File: config.mk
export PLATFORM = ihp-sg13g2
export DESIGN_NAME = half_adder_2
export DESIGN_NICKNAME = d
export VERILOG_FILES = /design/src/rtl/half_adder_2_pkg.sv /design/src/rtl/half_adder_2_core.sv /design/src/rtl/half_adder_2.sv
export SDC_FILE = /design/constraint.sdc
export NUM_CORES = 1
export LEC_CHECK = 0
export ABC_AREA = 0
export BUFFER_PORTS_ARGS = -buffer_cell sg13g2_buf_2
export CAP_MARGIN = 20
export CORE_AREA = 20 20 83 86
export CTS_BUF_LIST = sg13g2_buf_8 sg13g2_buf_16
export DETAILED_ROUTE_END_ITERATION = 8
export DIE_AREA = 0 0 103 106
export SLEW_MARGIN = 40
export SYNTH_ARGS = -nofsm -noshare
export SYNTH_HDL_FRONTEND = slang
export SYNTH_HIERARCHICAL = 1
export SYNTH_SLANG_ARGS = --single-unit
export TNS_END_PERCENT = 30
File: constraint.sdc
create_clock -name clk -period 1.1 [get_ports clk]
set_clock_uncertainty 0.1 [all_clocks]
set_input_delay 0.11 -clock clk [delete_from_list [all_inputs] [get_ports clk]]
set_output_delay 0.11 -clock clk [all_outputs]
set_load 0.02 [all_outputs]
File: src/rtl/half_adder_2_pkg.sv
// rtl/half_adder_2_pkg.sv - shared constants for the registered half adder
package half_adder_2_pkg;

    localparam int CNT_W_DEFAULT = 8;

endpackage

File: src/rtl/half_adder_2_core.sv
// rtl/half_adder_2_core.sv - purely combinational 1-bit half adder cell
module half_adder_core (
    input  logic s,
    input  logic c_in,
    output logic sum,
    output logic c_out
);

    assign sum   = s ^ c_in;
    assign c_out = s & c_in;

endmodule

File: src/rtl/half_adder_2.sv
// rtl/half_adder_2.sv - half adder with registered result and saturating carry-event counter
module half_adder_2
    import half_adder_2_pkg::*;
#(
    parameter int CNT_W = CNT_W_DEFAULT
) (
    input  logic             clk,
    input  logic             rst,
    input  logic             s,
    input  logic             c_in,
    input  logic             in_valid,
    input  logic             clr_count,
    output logic             sum,
    output logic             c_out,
    output logic             sum_q,
    output logic             c_out_q,
    output logic             out_valid,
    output logic [CNT_W-1:0] carry_count
);

    localparam logic [CNT_W-1:0] CNT_MAX = {CNT_W{1'b1}};

    logic             core_sum;
    logic             core_cout;
    logic             res_sum_q,  res_sum_d;
    logic             res_cout_q, res_cout_d;
    logic             valid_q,    valid_d;
    logic [CNT_W-1:0] count_q,    count_d;

    half_adder_core u_core (
        .s     (s),
        .c_in  (c_in),
        .sum   (core_sum),
        .c_out (core_cout)
    );

    // Gating on in_valid first keeps X on idle data out of the registers.
    always_comb begin
        res_sum_d  = res_sum_q;
        res_cout_d = res_cout_q;
        valid_d    = in_valid;
        count_d    = count_q;
        if (in_valid) begin
            res_sum_d  = core_sum;
            res_cout_d = core_cout;
        end
        if (clr_count) begin
            count_d = '0;
        end else if (in_valid && core_cout && (count_q != CNT_MAX)) begin
            count_d = count_q + 1'b1;
        end
    end

    always_ff @(posedge clk or posedge rst) begin
        if (rst) begin
            res_sum_q  <= 1'b0;
            res_cout_q <= 1'b0;
            valid_q    <= 1'b0;
            count_q    <= '0;
        end else begin
            res_sum_q  <= res_sum_d;
            res_cout_q <= res_cout_d;
            valid_q    <= valid_d;
            count_q    <= count_d;
        end
    end

    assign sum         = core_sum;
    assign c_out       = core_cout;
    assign sum_q       = res_sum_q;
    assign c_out_q     = res_cout_q;
    assign out_valid   = valid_q;
    assign carry_count = count_q;

endmodule

# After elaboration in Yosys (flattened, before gate mapping)

Cells that the tools add are included.
W data, S select, Z words.

ROM bits: 0
Memories kept: 0
RAM bits: 0
Logic and storage cells: 13
Register bits after elaboration: 11
Bits in latches: 0

Shift operators: 0
Bitwise logic cells: 2
Multiply operators: 0
Order comparisons: 0
Multiplexer cells: 2
Eq/ne operators: 1
Divide/modulo/power cells: 0
Reduce and logical (&&, ||, !) cells: 3
Add/subtract/negate cells: 1

Operators by type and width:

| operator              | count |
|---|---|
| $mux W8               | 2 |
| $add A8 B1 Y8 const B | 1 |
| $ne A8 B8 Y1 const B  | 1 |
| $logic_and A1 B1 Y1   | 2 |
| $reduce_bool A2 Y1    | 1 |
| $and A1 B1 Y1         | 1 |
| $xor A1 B1 Y1         | 1 |

# Depth between registers and ports, before layout

Gate-level depths: netlist (run 1).

Depth in word-level cells: 5
Mapped depth: 4
Gate-level depth less buffers: 4

# Modules after synthesis

The synthesis (run 1) kept the hierarchy.

Modules (own cells, without submodules):

| module          | cells an instance | seq. area each (um2) | instances | area each (um2) |
|---|---|---|---|---|
| half_adder_2    | 53                | 538.9                | 1         | 965.3 |
| half_adder_core | 2                 | 0.0                  | 1         | 23.6 |

# Least setup slack after synthesis (run 1)

Ideal clock, no wire load.

Path kind: register to register
Start: reg count_q[3] (netlist: carry_count[3])
End: reg count_q[7] (netlist: carry_count[7])
Clock period less this slack: 0.932 ns
Arrival time: 0.708 ns
Path buffers: 1
Slack: 0.168 ns
Stages on the path, launching flop included: 5
Cell sequence: dfrbpq_1 and4_1 buf_2 nand4_1 a21oi_1

Cells in the longest elaborated chain, start to end: 3

RTL lines:

| element                                        | RTL line                               | source |
|---|---|---|
| from (decl)                                    | half_adder_2.sv:28                     | `logic [CNT_W-1:0] count_q, count_d;` |
| from (signal assigned)                         | half_adder_2.sv:64                     | `count_q <= count_d;` |
| $add A8 B1 Y8 or $ne A8 B8 Y1 (tied branches)  | half_adder_2.sv:50, half_adder_2.sv:49 |  |
| $mux W8 or $logic_and A1 B1 Y1 (tied branches) | half_adder_2.sv:49                     | `end else if (in_valid && core_cout && (count_q != CNT_MAX)) begin` |
| $mux W8 or $reduce_bool A2 Y1 (tied branches)  | --                                     |  |

Several ways; a longest one is shown, not always the timed one. The select of a mux whose other input is x is not followed.
A chain may end at the register's enable or synchronous reset.

# Worst setup path after layout (run 1)

Ends and elaborated chain as after synthesis.

==> results of run 1 <==
## sequential cells by signal, indices dropped and copies added, names as in the netlist
name,cells
out_valid,1
c_out_q,1
sum_q,1
carry_count,8
## cells in the final DEF (no fill, tap or decap)
cell,instances
a21oi_1,9
nor3_1,6
buf_2,18
mux2_1,3
and2_1,3
nor2b_1,2
and4_1,3
buf_8,3
nand3_1,2
nand4_1,4
xor2_1,1
inv_1,5
and3_1,2
a21o_1,1
nor2_1,2
buf_1,3
dfrbpq_1,11
nor4_1,1
## per-stage QoR
step                power [W]  hold WS [ns]  cells  cell area (um2)
floorplan           0.0005894       0.04223     55            988.8
global placement    0.0006203        0.1924     75             1165
detailed placement  0.0006213        0.1924     75             1165
CTS                 0.0009267       0.05804     79             1241
global route        0.0009553       0.07295     79             1241
finish              0.0009183       0.05789     79             1241
## cells by family after synthesis
logic type / Yosys count
AND/OR/NAND/NOR: 25
flip-flops: 11
AO/OA/AOI/OAI: 10
buffers and inverters: 5
multiplexers: 3
XOR/XNOR: 1
## synthesized netlist by cell type
library cell	count	area share
a21o_1	1	0.013
nand3_1	2	0.018
nand4_1	4	0.044
inv_1	4	0.022
and3_1	2	0.026
a21oi_1	9	0.083
nor3_1	6	0.055
dfrbpq_1	11	0.54
nor2_1	2	0.015
and4_1	3	0.044
nor4_1	1	0.011
and2_1	3	0.028
xor2_1	1	0.015
nor2b_1	2	0.018
mux2_1	3	0.055
buf_2	1	0.0092
## final timing paths
kind                                 from              to  slack, ns  cells after the start
min reg2reg                       c_out_q         c_out_q       0.22                      1
min                             clr_count  carry_count[1]       0.06                      2
min in group asynchronous             rst  carry_count[0]       0.26                      2
max in group asynchronous             rst  carry_count[1]       0.46                      3
max reg2reg                carry_count[3]  carry_count[7]       0.15                      3
max                        carry_count[3]  carry_count[7]       0.15                      3
## worst max-delay path, cell delays in order (launching register included)
cell,delay (ns)
dfrbpq_1,0.24
and4_1,0.26
nand4_1,0.14
a21oi_1,0.09
## metal layers
| metal | vias up | share of wire |
|---|---|---|
| Metal5 | - | 0 |
| Metal4 | 0 | 0.022 |
| Metal3 | 10 | 0.49 |
| Metal2 | 230 | 0.49 |
| Metal1 | 261 | - |
## area by class of cell
class | count | area [um2] | share of cell area
clock buffer | 3 | 70.76 | 0.05702
clock inverter | 1 | 5.443 | 0.004386
inverter | 4 | 21.77 | 0.01754
multi-input combinational | 39 | 419.1 | 0.3377
sequential | 11 | 538.9 | 0.4342
timing repair buffer | 21 | 185.1 | 0.1491
## power groups by stage
stage / Clock, W / Combinational, W / Sequential (W)
detailed placement: 0 / 0.0000581 / 0.000563
global placement: 0 / 0.0000572 / 0.000563
CTS: 0.000310 / 0.0000584 / 0.000559
global route: 0.000333 / 0.0000628 / 0.000559
finish: 0.000302 / 0.0000577 / 0.000559
floorplan: 0 / 0.0000194 / 0.000570
==> run_results.csv, run 1 <==
group,metric,value,unit
run_status,outcome,"complete, no violations",
floorplanning,tapCellCount,0,
cts,h-tree-depth,1,
synth,synth_compound_area_frac,0.09541,
cells_and_area,n_antenna_cell,0,
floorplanning,num_rows,16,
cts,cts_tree,"built",
sta,finalHoldViolCount,0,
sta,clock.fmax,1050,MHz
grt,grt_max_degree,9,
power_and_ir_drop,p_leak,164.3,nW
floorplanning,die_w,103,um
power_and_ir_drop,power_density,740.0,nW/um2
floorplanning,initial_core_util,0.2620,
setup_path,crit_path_start_kind,"flip-flop",
place,dpl.hpwl,1.678,mm
sta,fin_crit_sh,0.8661,
setup_path,required,1.00,ns
synth,syn_avg_cell_area,17.98,um2
cts,clk_latency,0.13,ns
route,wl_per_cell,26.04,um
place,io_buffers,18,
cells_and_area,postLayoutCoreUtil,0.3288,
sta,min_period,0.9527,ns
sta,drv_fanout,0,
grt,overflow,0,
grt,grt_most_used_layer,"Metal2",
power_and_ir_drop,p_int,0.0007813,W
grt,metal4_usage,0,
power_and_ir_drop,p_clk_frac,0.329,
cts,cts_setup_buffers,0,
power_and_ir_drop,p_switching,0.0001368,W
sta,slew_violations,0,
synth,yosysSeqAreaShare,0.5450,
power_and_ir_drop,netSwitchingFraction,0.1490,
sta,slew_headroom,0.9173,
cts,cts_buffers,3,
power_and_ir_drop,pwr-share-seq,0.608,
synth,synth-simple-area-share,0.2587,
route,ant_nets,0,
cts,ctsHoldBuffers,0,
cts,cts-root-buf,"buf_8",
min_path,hp-class,"input port to flip-flop",
setup_path,critPathMaxFanout,6,
flow_run,cap_violations,0,
synth,synthCells,55,
sta,rsz0062_at_grt,"no",
place,pre_cts_ws,0.1177,ns
synth,synth-xor-area-share,0.01468,
cells_and_area,drive_gt1_frac,0.2658,
cells_and_area,syn2layout_area_growth,25.50,%
route,drt-initial-drc-count,32,
synth,synth_area,988.8,um2
floorplanning,fp.dieArea,10920,um2
cts,cts-resized-gates,0,
sta,setup_slack,0.1473,ns
synth,synth_comb_area_leader,"simple AND/OR/NAND/NOR gates",
power_and_ir_drop,p_comb_frac,0.063,
setup_path,end_kind,"flip-flop",
setup_path,worst-setup-path-type,"flip-flop to flip-flop",
grt,groute.usage.overall,0.02861,
cells_and_area,fillers,251,
sta,worst_pin_slew,0.2074,ns
grt,antenna_found_initial,0,
route,drc_errors,0,
power_and_ir_drop,ir_drop,2887,uV
route,via_count,501,
cts,clock-sinks,11,
place,gp_congestion,0.5577,
grt,grtUsagemetal2,0.06989,
route,drt_pre_antenna_iters,4,
route,routed-wl-metal3,1.001,mm
synth,synth.ff_latch_count,11,
grt,use_metal3,0.04773,
floorplanning,die_h,106,um
floorplanning,top_level_ports,19,
synth,yosysWarnings,4,
sta,setup-violations-final,0,
synth,ys_types,16,
floorplanning,core_region_area,3774,um2
sta,tns,0,ns
route,metal2Wirelength,1.010,mm
route,vias_per_cell,6.342,
grt,grt_pass1_wl,3.326,mm
cts,clockBufferDepth,2,
route,routed_wl,2.057,mm
grt,grt_pass1_vias,525,
setup_path,arrival,0.85,ns
route,route.metal4.wl,45,um
synth,synth_fp_nets,61,
cts,clk_pin_slew,0.03,ns
synth,muxShareOfSynthArea,0.05505,
cells_and_area,nets,86,
No activity file was read; power rests on OpenSTA's default activity.
==> inputs of run 2 (changes only) <==
--- a/config.mk
+++ b/config.mk
@@ -5,13 +5,14 @@
 export SDC_FILE = /design/constraint.sdc
 export NUM_CORES = 1
 export LEC_CHECK = 0
-export ABC_AREA = 0
+export ABC_AREA = 1
 export BUFFER_PORTS_ARGS = -buffer_cell sg13g2_buf_2
 export CAP_MARGIN = 20
 export CORE_AREA = 20 20 83 86
 export CTS_BUF_LIST = sg13g2_buf_8 sg13g2_buf_16
 export DETAILED_ROUTE_END_ITERATION = 8
 export DIE_AREA = 0 0 103 106
+export PLACE_DENSITY = 0.43
 export SLEW_MARGIN = 40
 export SYNTH_ARGS = -nofsm -noshare
 export SYNTH_HDL_FRONTEND = slang
==> run 2 against run 1 <==
Effect of this change: via count up 10%; worst hold slack got worse by 0.0071 ns; sequential share of layout area down 5.2 points; largest power group unchanged; critical endpoint is now carry_count[2]; cell count up 41%; critical path type unchanged; flip-flop and latch count did not move; largest cell class unchanged; clock power hardly changed.
==> run_results.csv, run 2 <==
group,metric,value,unit
power_and_ir_drop,netSwitchingFraction,0.1536,
synth,yosysWarnings,4,
cts,clockBufferDepth,2,
route,route.metal4.wl,17,um
synth,synth.ff_latch_count,11,
route,metal2Wirelength,1.106,mm
power_and_ir_drop,p_leak,149.8,nW
route,routed-wl-metal3,1.086,mm
route,routed_wl,2.209,mm
cts,cts-root-buf,"buf_8",
place,pre_cts_ws,-0.02053,ns
cts,cts_tree,"built",
cells_and_area,mostFrequentLayoutCell,"buf_2",
route,drt_pre_antenna_iters,4,
route,ant_nets,0,
run_status,outcome,"complete, no violations",
synth,synthTopCellsByCount,"16 x nand2_1, 11 x dfrbpq_1, 11 x inv_1, 10 x nor2_1, 7 x nand3_1",
floorplanning,die_h,106,um
sta,slew_headroom,0.9406,
grt,overflow,0,
setup_path,crit_path_start_kind,"flip-flop",
power_and_ir_drop,ir_drop,2665,uV
synth,syn_avg_cell_area,14.44,um2
cells_and_area,multi_input_area,431.8,um2
synth,netlist.area_leader.share,0.5257,
sta,worst_pin_slew,0.1489,ns
setup_path,slowest_stage,"dfrbpq_2",
cells_and_area,nets,118,
cts,clock-sinks,11,
floorplanning,initial_core_util,0.2716,
sta,setup-violations-final,0,
sta,tns,0,ns
grt,groute.usage.overall,0.03217,
synth,yosysSeqAreaShare,0.5257,
cells_and_area,regArea,544.3,um2
sta,rsz0062_at_grt,"yes",
cells_and_area,fin_area,1424,um2
sta,clock.fmax,913.4,MHz
floorplanning,fp.dieArea,10920,um2
synth,synth_flop_cell,"dfrbpq_1",
setup_path,arrival,1.00,ns
setup_path,critPathMaxFanout,4,
grt,antenna_found_initial,0,
cts,clk_latency,0.12,ns
power_and_ir_drop,pwr-share-seq,0.601,
synth,yosysTopAreaCell,"dfrbpq_1",
sta,slew_violations,0,
setup_path,rrSetupSlack,0.005,ns
power_and_ir_drop,p_comb_frac,0.073,
place,gp_congestion,0.5510,
floorplanning,num_rows,16,
route,wl_per_cell,19.90,um
place,dpl.hpwl,1.879,mm
power_and_ir_drop,power_density,652.9,nW/um2
setup_path,required,1.01,ns
sta,finalHoldViolCount,0,
setup_path,path_cells,"nand3_1 > nor3_2 > nand4_1 > nand2_2 > buf_2 > nand3_1 > nand2_1",
setup_path,cp_common_cell,"nand3_1",
sta,drv_fanout,0,
cells_and_area,final_cell_mix,"23 x buf_2, 16 x nand2_1, 12 x inv_1, 12 x buf_1, 10 x nor2_1",
floorplanning,tapCellCount,0,
synth,synth.most_common_cell,"nand2_1",
flow_run,cap_violations,0,
cells_and_area,fillers,267,
cts,clk_pin_slew,0.03,ns
synth,ys_types,14,
power_and_ir_drop,p_int,0.0007869,W
route,drc_errors,0,
grt,grt_pass1_vias,629,
place,dpl_cell_area,1306,um2
power_and_ir_drop,p_switching,0.0001429,W
grt,grt_max_degree,8,
cells_and_area,drive_gt1_frac,0.2973,
setup_path,max_stage_delay,0.18,ns
floorplanning,die_w,103,um
floorplanning,core_region_area,3774,um2
route,vias_per_cell,4.973,
route,routed.top_layer,"Metal4",
synth,synth_area_leaders,"dfrbpq_1 53%, nand2_1 11%, nor2_1 7.1%",
cts,h-tree-depth,1,
synth,synthCells,71,
sta,setup_slack,0.005132,ns
cts,cts_buffers,3,
power_and_ir_drop,p_clk_frac,0.327,
sta,min_period,1.095,ns
cells_and_area,n_antenna_cell,0,
synth,synth_fp_nets,77,
cells_and_area,syn2layout_area_growth,38.94,%
cells_and_area,postLayoutCoreUtil,0.3774,
grt,grt_pass1_wl,3.772,mm
floorplanning,top_level_ports,19,
place,io_buffers,18,
setup_path,end_kind,"flip-flop",
sta,fin_crit_sh,0.9953,
route,via_count,552,
cells_and_area,largest_reg_flops,8,
route,drt-initial-drc-count,12,
min_path,hp-class,"input port to flip-flop",
sta,fin_hold_ws,0.05076,ns
synth,synth_area,1025,um2
setup_path,worst-setup-path-type,"flip-flop to flip-flop",
[run 2: metal layers]
| layer | global-route usage | vias to the layer above |
|---|---|---|
| Metal1 | - | 314 |
| Metal2 | 0.07770 | 233 |
| Metal3 | 0.05431 | 5 |
| Metal4 | 0 | 0 |
| Metal5 | 0 | - |
[run 2: path summary, 6_finish.rpt]
path,startpoint,end,cells past startpoint
setup / recovery,carry_count[0],carry_count[2],7
hold / removal,clr_count,carry_count[7],2
setup reg to reg,carry_count[0],carry_count[2],7
hold reg to reg,c_out_q,c_out_q,2
max in group asynchronous,rst,carry_count[1],3
min in group asynchronous,rst,carry_count[7],2
[run 2: cell type report]
class	instances	share of cell area
clock buffer	3	0.04968
clock inverter	1	0.003822
inverter	11	0.04204
sequential	11	0.3822
timing repair buffer	36	0.2191
multi-input combinational	49	0.3032
[run 2: repair_timing]
item / in CTS / in global routing
hold endpoints to repair: 1 / 0
pin swaps: 2 / 2
hold buffers: 1 / 0
setup buffers: 0 / 2
endpoints found under the setup margin: 7 / 8
cloned: 0 / 0
gates resized for setup: 1 / 3
[run 2: kinds of logic after synthesis]
logic type | synth area share
compound gates | 0.03540
xor+xnor | 0.01416
buf+inv | 0.05841
flops | 0.5257
mux | 0.01770
simple gates | 0.3487
[run 2: critical path: cells and delay by family (launching register included)]
kind | cells | cell delay (ns)
buffers and inverters | 1 | 0.10
DFF | 1 | 0.18
and+or+nand+nor | 6 | 0.61
[run 2: power groups by stage]
stage          clock [W]  combinational [W]  sequential (W)
2_1_floorplan          0          0.0000237        0.000570
3_3_place_gp           0          0.0000657        0.000563
3_5_place_dp           0          0.0000668        0.000563
4_1_cts         0.000310          0.0000688        0.000559
5_1_grt         0.000325          0.0000764        0.000559
6_report        0.000304          0.0000678        0.000558
[run 2: per-stage QoR]
| stage | total power (W) | cells |
|---|---|---|
| after floorplan | 0.0005940 | 71 |
| after global placement | 0.0006287 | 104 |
| after detailed placement | 0.0006293 | 104 |
| after CTS | 0.0009372 | 109 |
| after global routing | 0.0009606 | 111 |
| final | 0.0009299 | 111 |
==> inputs of run 3 (changes only) <==
--- a/config.mk
+++ b/config.mk
@@ -13,6 +13,7 @@
 export DETAILED_ROUTE_END_ITERATION = 8
 export DIE_AREA = 0 0 103 106
 export PLACE_DENSITY = 0.43
+export RECOVER_POWER = 100
 export SLEW_MARGIN = 40
 export SYNTH_ARGS = -nofsm -noshare
 export SYNTH_HDL_FRONTEND = slang
==> run 3 against run 2 <==
Effect of this change: routed wire length grew 0.41%; first-iteration DRC count is the same; power shrank 0.53%; critical path depth is the same; flip-flop and latch count is the same; sequential share of layout area grew 0.74 points; cell count is the same; setup slack gained 0.0019 ns; via count grew 0.36%; die area is the same; cell area shrank 1.9%; non-clock buffer count is the same; critical path type unchanged; largest cell class unchanged.
==> run_results.csv, run 3 (synthesis gave the netlist of run 2 again) <==
group,metric,value,unit
sta,setup-violations-final,0,
place,pre_cts_ws,-0.02053,ns
setup_path,path_cells,"nand3_1 > nor3_2 > nand4_1 > nand2_2 > buf_2 > nand3_1 > nand2_1",
floorplanning,die_w,103,um
cells_and_area,largest_reg_flops,8,
floorplanning,die_h,106,um
grt,grt_max_degree,8,
floorplanning,fp.dieArea,10920,um2
cells_and_area,final_cell_mix,"27 x buf_1, 16 x nand2_1, 12 x inv_1, 10 x nor2_1",
route,ant_nets,0,
floorplanning,initial_core_util,0.2716,
power_and_ir_drop,p_int,0.0007826,W
cells_and_area,nets,118,
cells_and_area,n_antenna_cell,0,
floorplanning,top_level_ports,19,
sta,setup_slack,0.007010,ns
sta,slew_violations,0,
run_status,outcome,"complete, no violations",
cts,clock-sinks,11,
place,io_buffers,18,
sta,fin_crit_sh,0.9936,
setup_path,path_delay_family,"simple AND/OR/NAND/NOR gates",
sta,worst_pin_slew,0.2091,ns
cells_and_area,fillers,264,
route,vias_per_cell,4.991,
cts,clockBufferDepth,2,
cts,cts-root-buf,"buf_8",
route,drc_errors,0,
cells_and_area,drive_gt1_frac,0.1622,
floorplanning,core_region_area,3774,um2
cts,cts_buffers,3,
setup_path,rrSetupSlack,0.007,ns
setup_path,worst-setup-path-type,"flip-flop to flip-flop",
place,gp_congestion,0.5510,
setup_path,slowest_stage,"dfrbpq_2",
floorplanning,tapCellCount,0,
route,wl_per_cell,19.98,um
grt,grt_pass1_wl,3.772,mm
setup_path,worst-path-buf-inv,1,
cts,clk_latency,0.12,ns
grt,groute.usage.overall,0.03217,
power_and_ir_drop,p_switching,0.0001423,W
power_and_ir_drop,netSwitchingFraction,0.1539,
sta,finalHoldViolCount,0,
setup_path,arrival,1.00,ns
grt,antenna_found_initial,0,
power_and_ir_drop,p_comb_frac,0.069,
power_and_ir_drop,p_clk_frac,0.327,
cells_and_area,regArea,544.3,um2
cells_and_area,multi_input_area,431.8,um2
setup_path,critPathMaxFanout,4,
floorplanning,num_rows,16,
cells_and_area,mostFrequentLayoutCell,"buf_1",
sta,min_period,1.093,ns
setup_path,crit_path_start_kind,"flip-flop",
sta,rsz0062_at_grt,"yes",
setup_path,end_kind,"flip-flop",
setup_path,cp_common_cell,"nand3_1",
route,drt_pre_antenna_iters,4,
min_path,hp-class,"input port to flip-flop",
sta,slew_headroom,0.9166,
cells_and_area,syn2layout_area_growth,36.28,%
sta,clock.fmax,914.9,MHz
power_and_ir_drop,pwr-share-seq,0.604,
route,via_count,554,
cts,clk_pin_slew,0.03,ns
grt,overflow,0,
power_and_ir_drop,ir_drop,2146,uV
cts,h-tree-depth,1,
power_and_ir_drop,p_total,0.0009250,W
route,drt-initial-drc-count,12,
sta,tns,0,ns
flow_run,cap_violations,0,
setup_path,required,1.01,ns
cts,cts_tree,"built",
route,routed_wl,2.218,mm
grt,grt_pass1_vias,629,
sta,drv_fanout,0,
power_and_ir_drop,p_leak,151.3,nW
power_and_ir_drop,power_density,662.1,nW/um2
setup_path,max_stage_delay,0.18,ns
place,dpl.hpwl,1.879,mm
run 3: routing by layer:
layer   GRT usage  routed length, um  vias up
Metal4          0                 25        0
Metal3    0.05431               1085        6
Metal1          -                  -      314
Metal5          0                  0        -
Metal2    0.07770               1108      234
run 3: layout make-up:
class,instances,share of cell area
timing repair buffer,36,0.2039
clock buffer,3,0.05065
inverter,11,0.04286
multi-input combinational,49,0.3091
clock inverter,1,0.003896
sequential,11,0.3896
run 3: repair_timing:
item | 4_1_cts | 5_1_grt
setup endpoints to repair | 7 | 8
pin swaps | 2 | 2
endpoints found under the hold margin | 1 | 0
setup buffers | 0 | 2
hold buffers | 1 | 0
gates resized for setup | 1 | 3
run 3: final timing paths:
kind,to,startpoint,cells past startpoint
setup reg to reg,carry_count[2],carry_count[0],7
setup / recovery,carry_count[2],carry_count[0],7
min in group asynchronous,carry_count[7],rst,2
hold reg to reg,c_out_q,c_out_q,2
hold / removal,carry_count[7],clr_count,2
max in group asynchronous,carry_count[1],rst,3
run 3: worst register-to-register path, stage delays in order (launching register included):
cell and delay (ns):
dfrbpq_2 0.18, nand3_1 0.12, nor3_2 0.12, nand4_1 0.16, nand2_2 0.09, buf_2 0.10
nand3_1 0.07, nand2_1 0.05
run 3: power by group through the flow:
stage	logic, W	registers (W)	clock network (W)
5_1_grt	0.0000721	0.000559	0.000325
3_3_place_gp	0.0000657	0.000563	0
6_report	0.0000639	0.000558	0.000303
2_1_floorplan	0.0000237	0.000570	0
4_1_cts	0.0000688	0.000559	0.000310
3_5_place_dp	0.0000668	0.000563	0
run 3: stage by stage:
| step | instances | utilization | hold slack [ns] | cell area, um2 |
|---|---|---|---|---|
| final | 111 | 0.3702 | 0.05065 | 1397 |
| after CTS | 109 | 0.3712 | 0.05459 | 1401 |
| after global routing | 111 | 0.3702 | 0.06237 | 1397 |
| after detailed placement | 104 | 0.3462 | 0.1295 | 1306 |
| after floorplan | 71 | - | 0.04223 | 1031 |
| after global placement | 104 | 0.3462 | 0.1292 | 1306 |
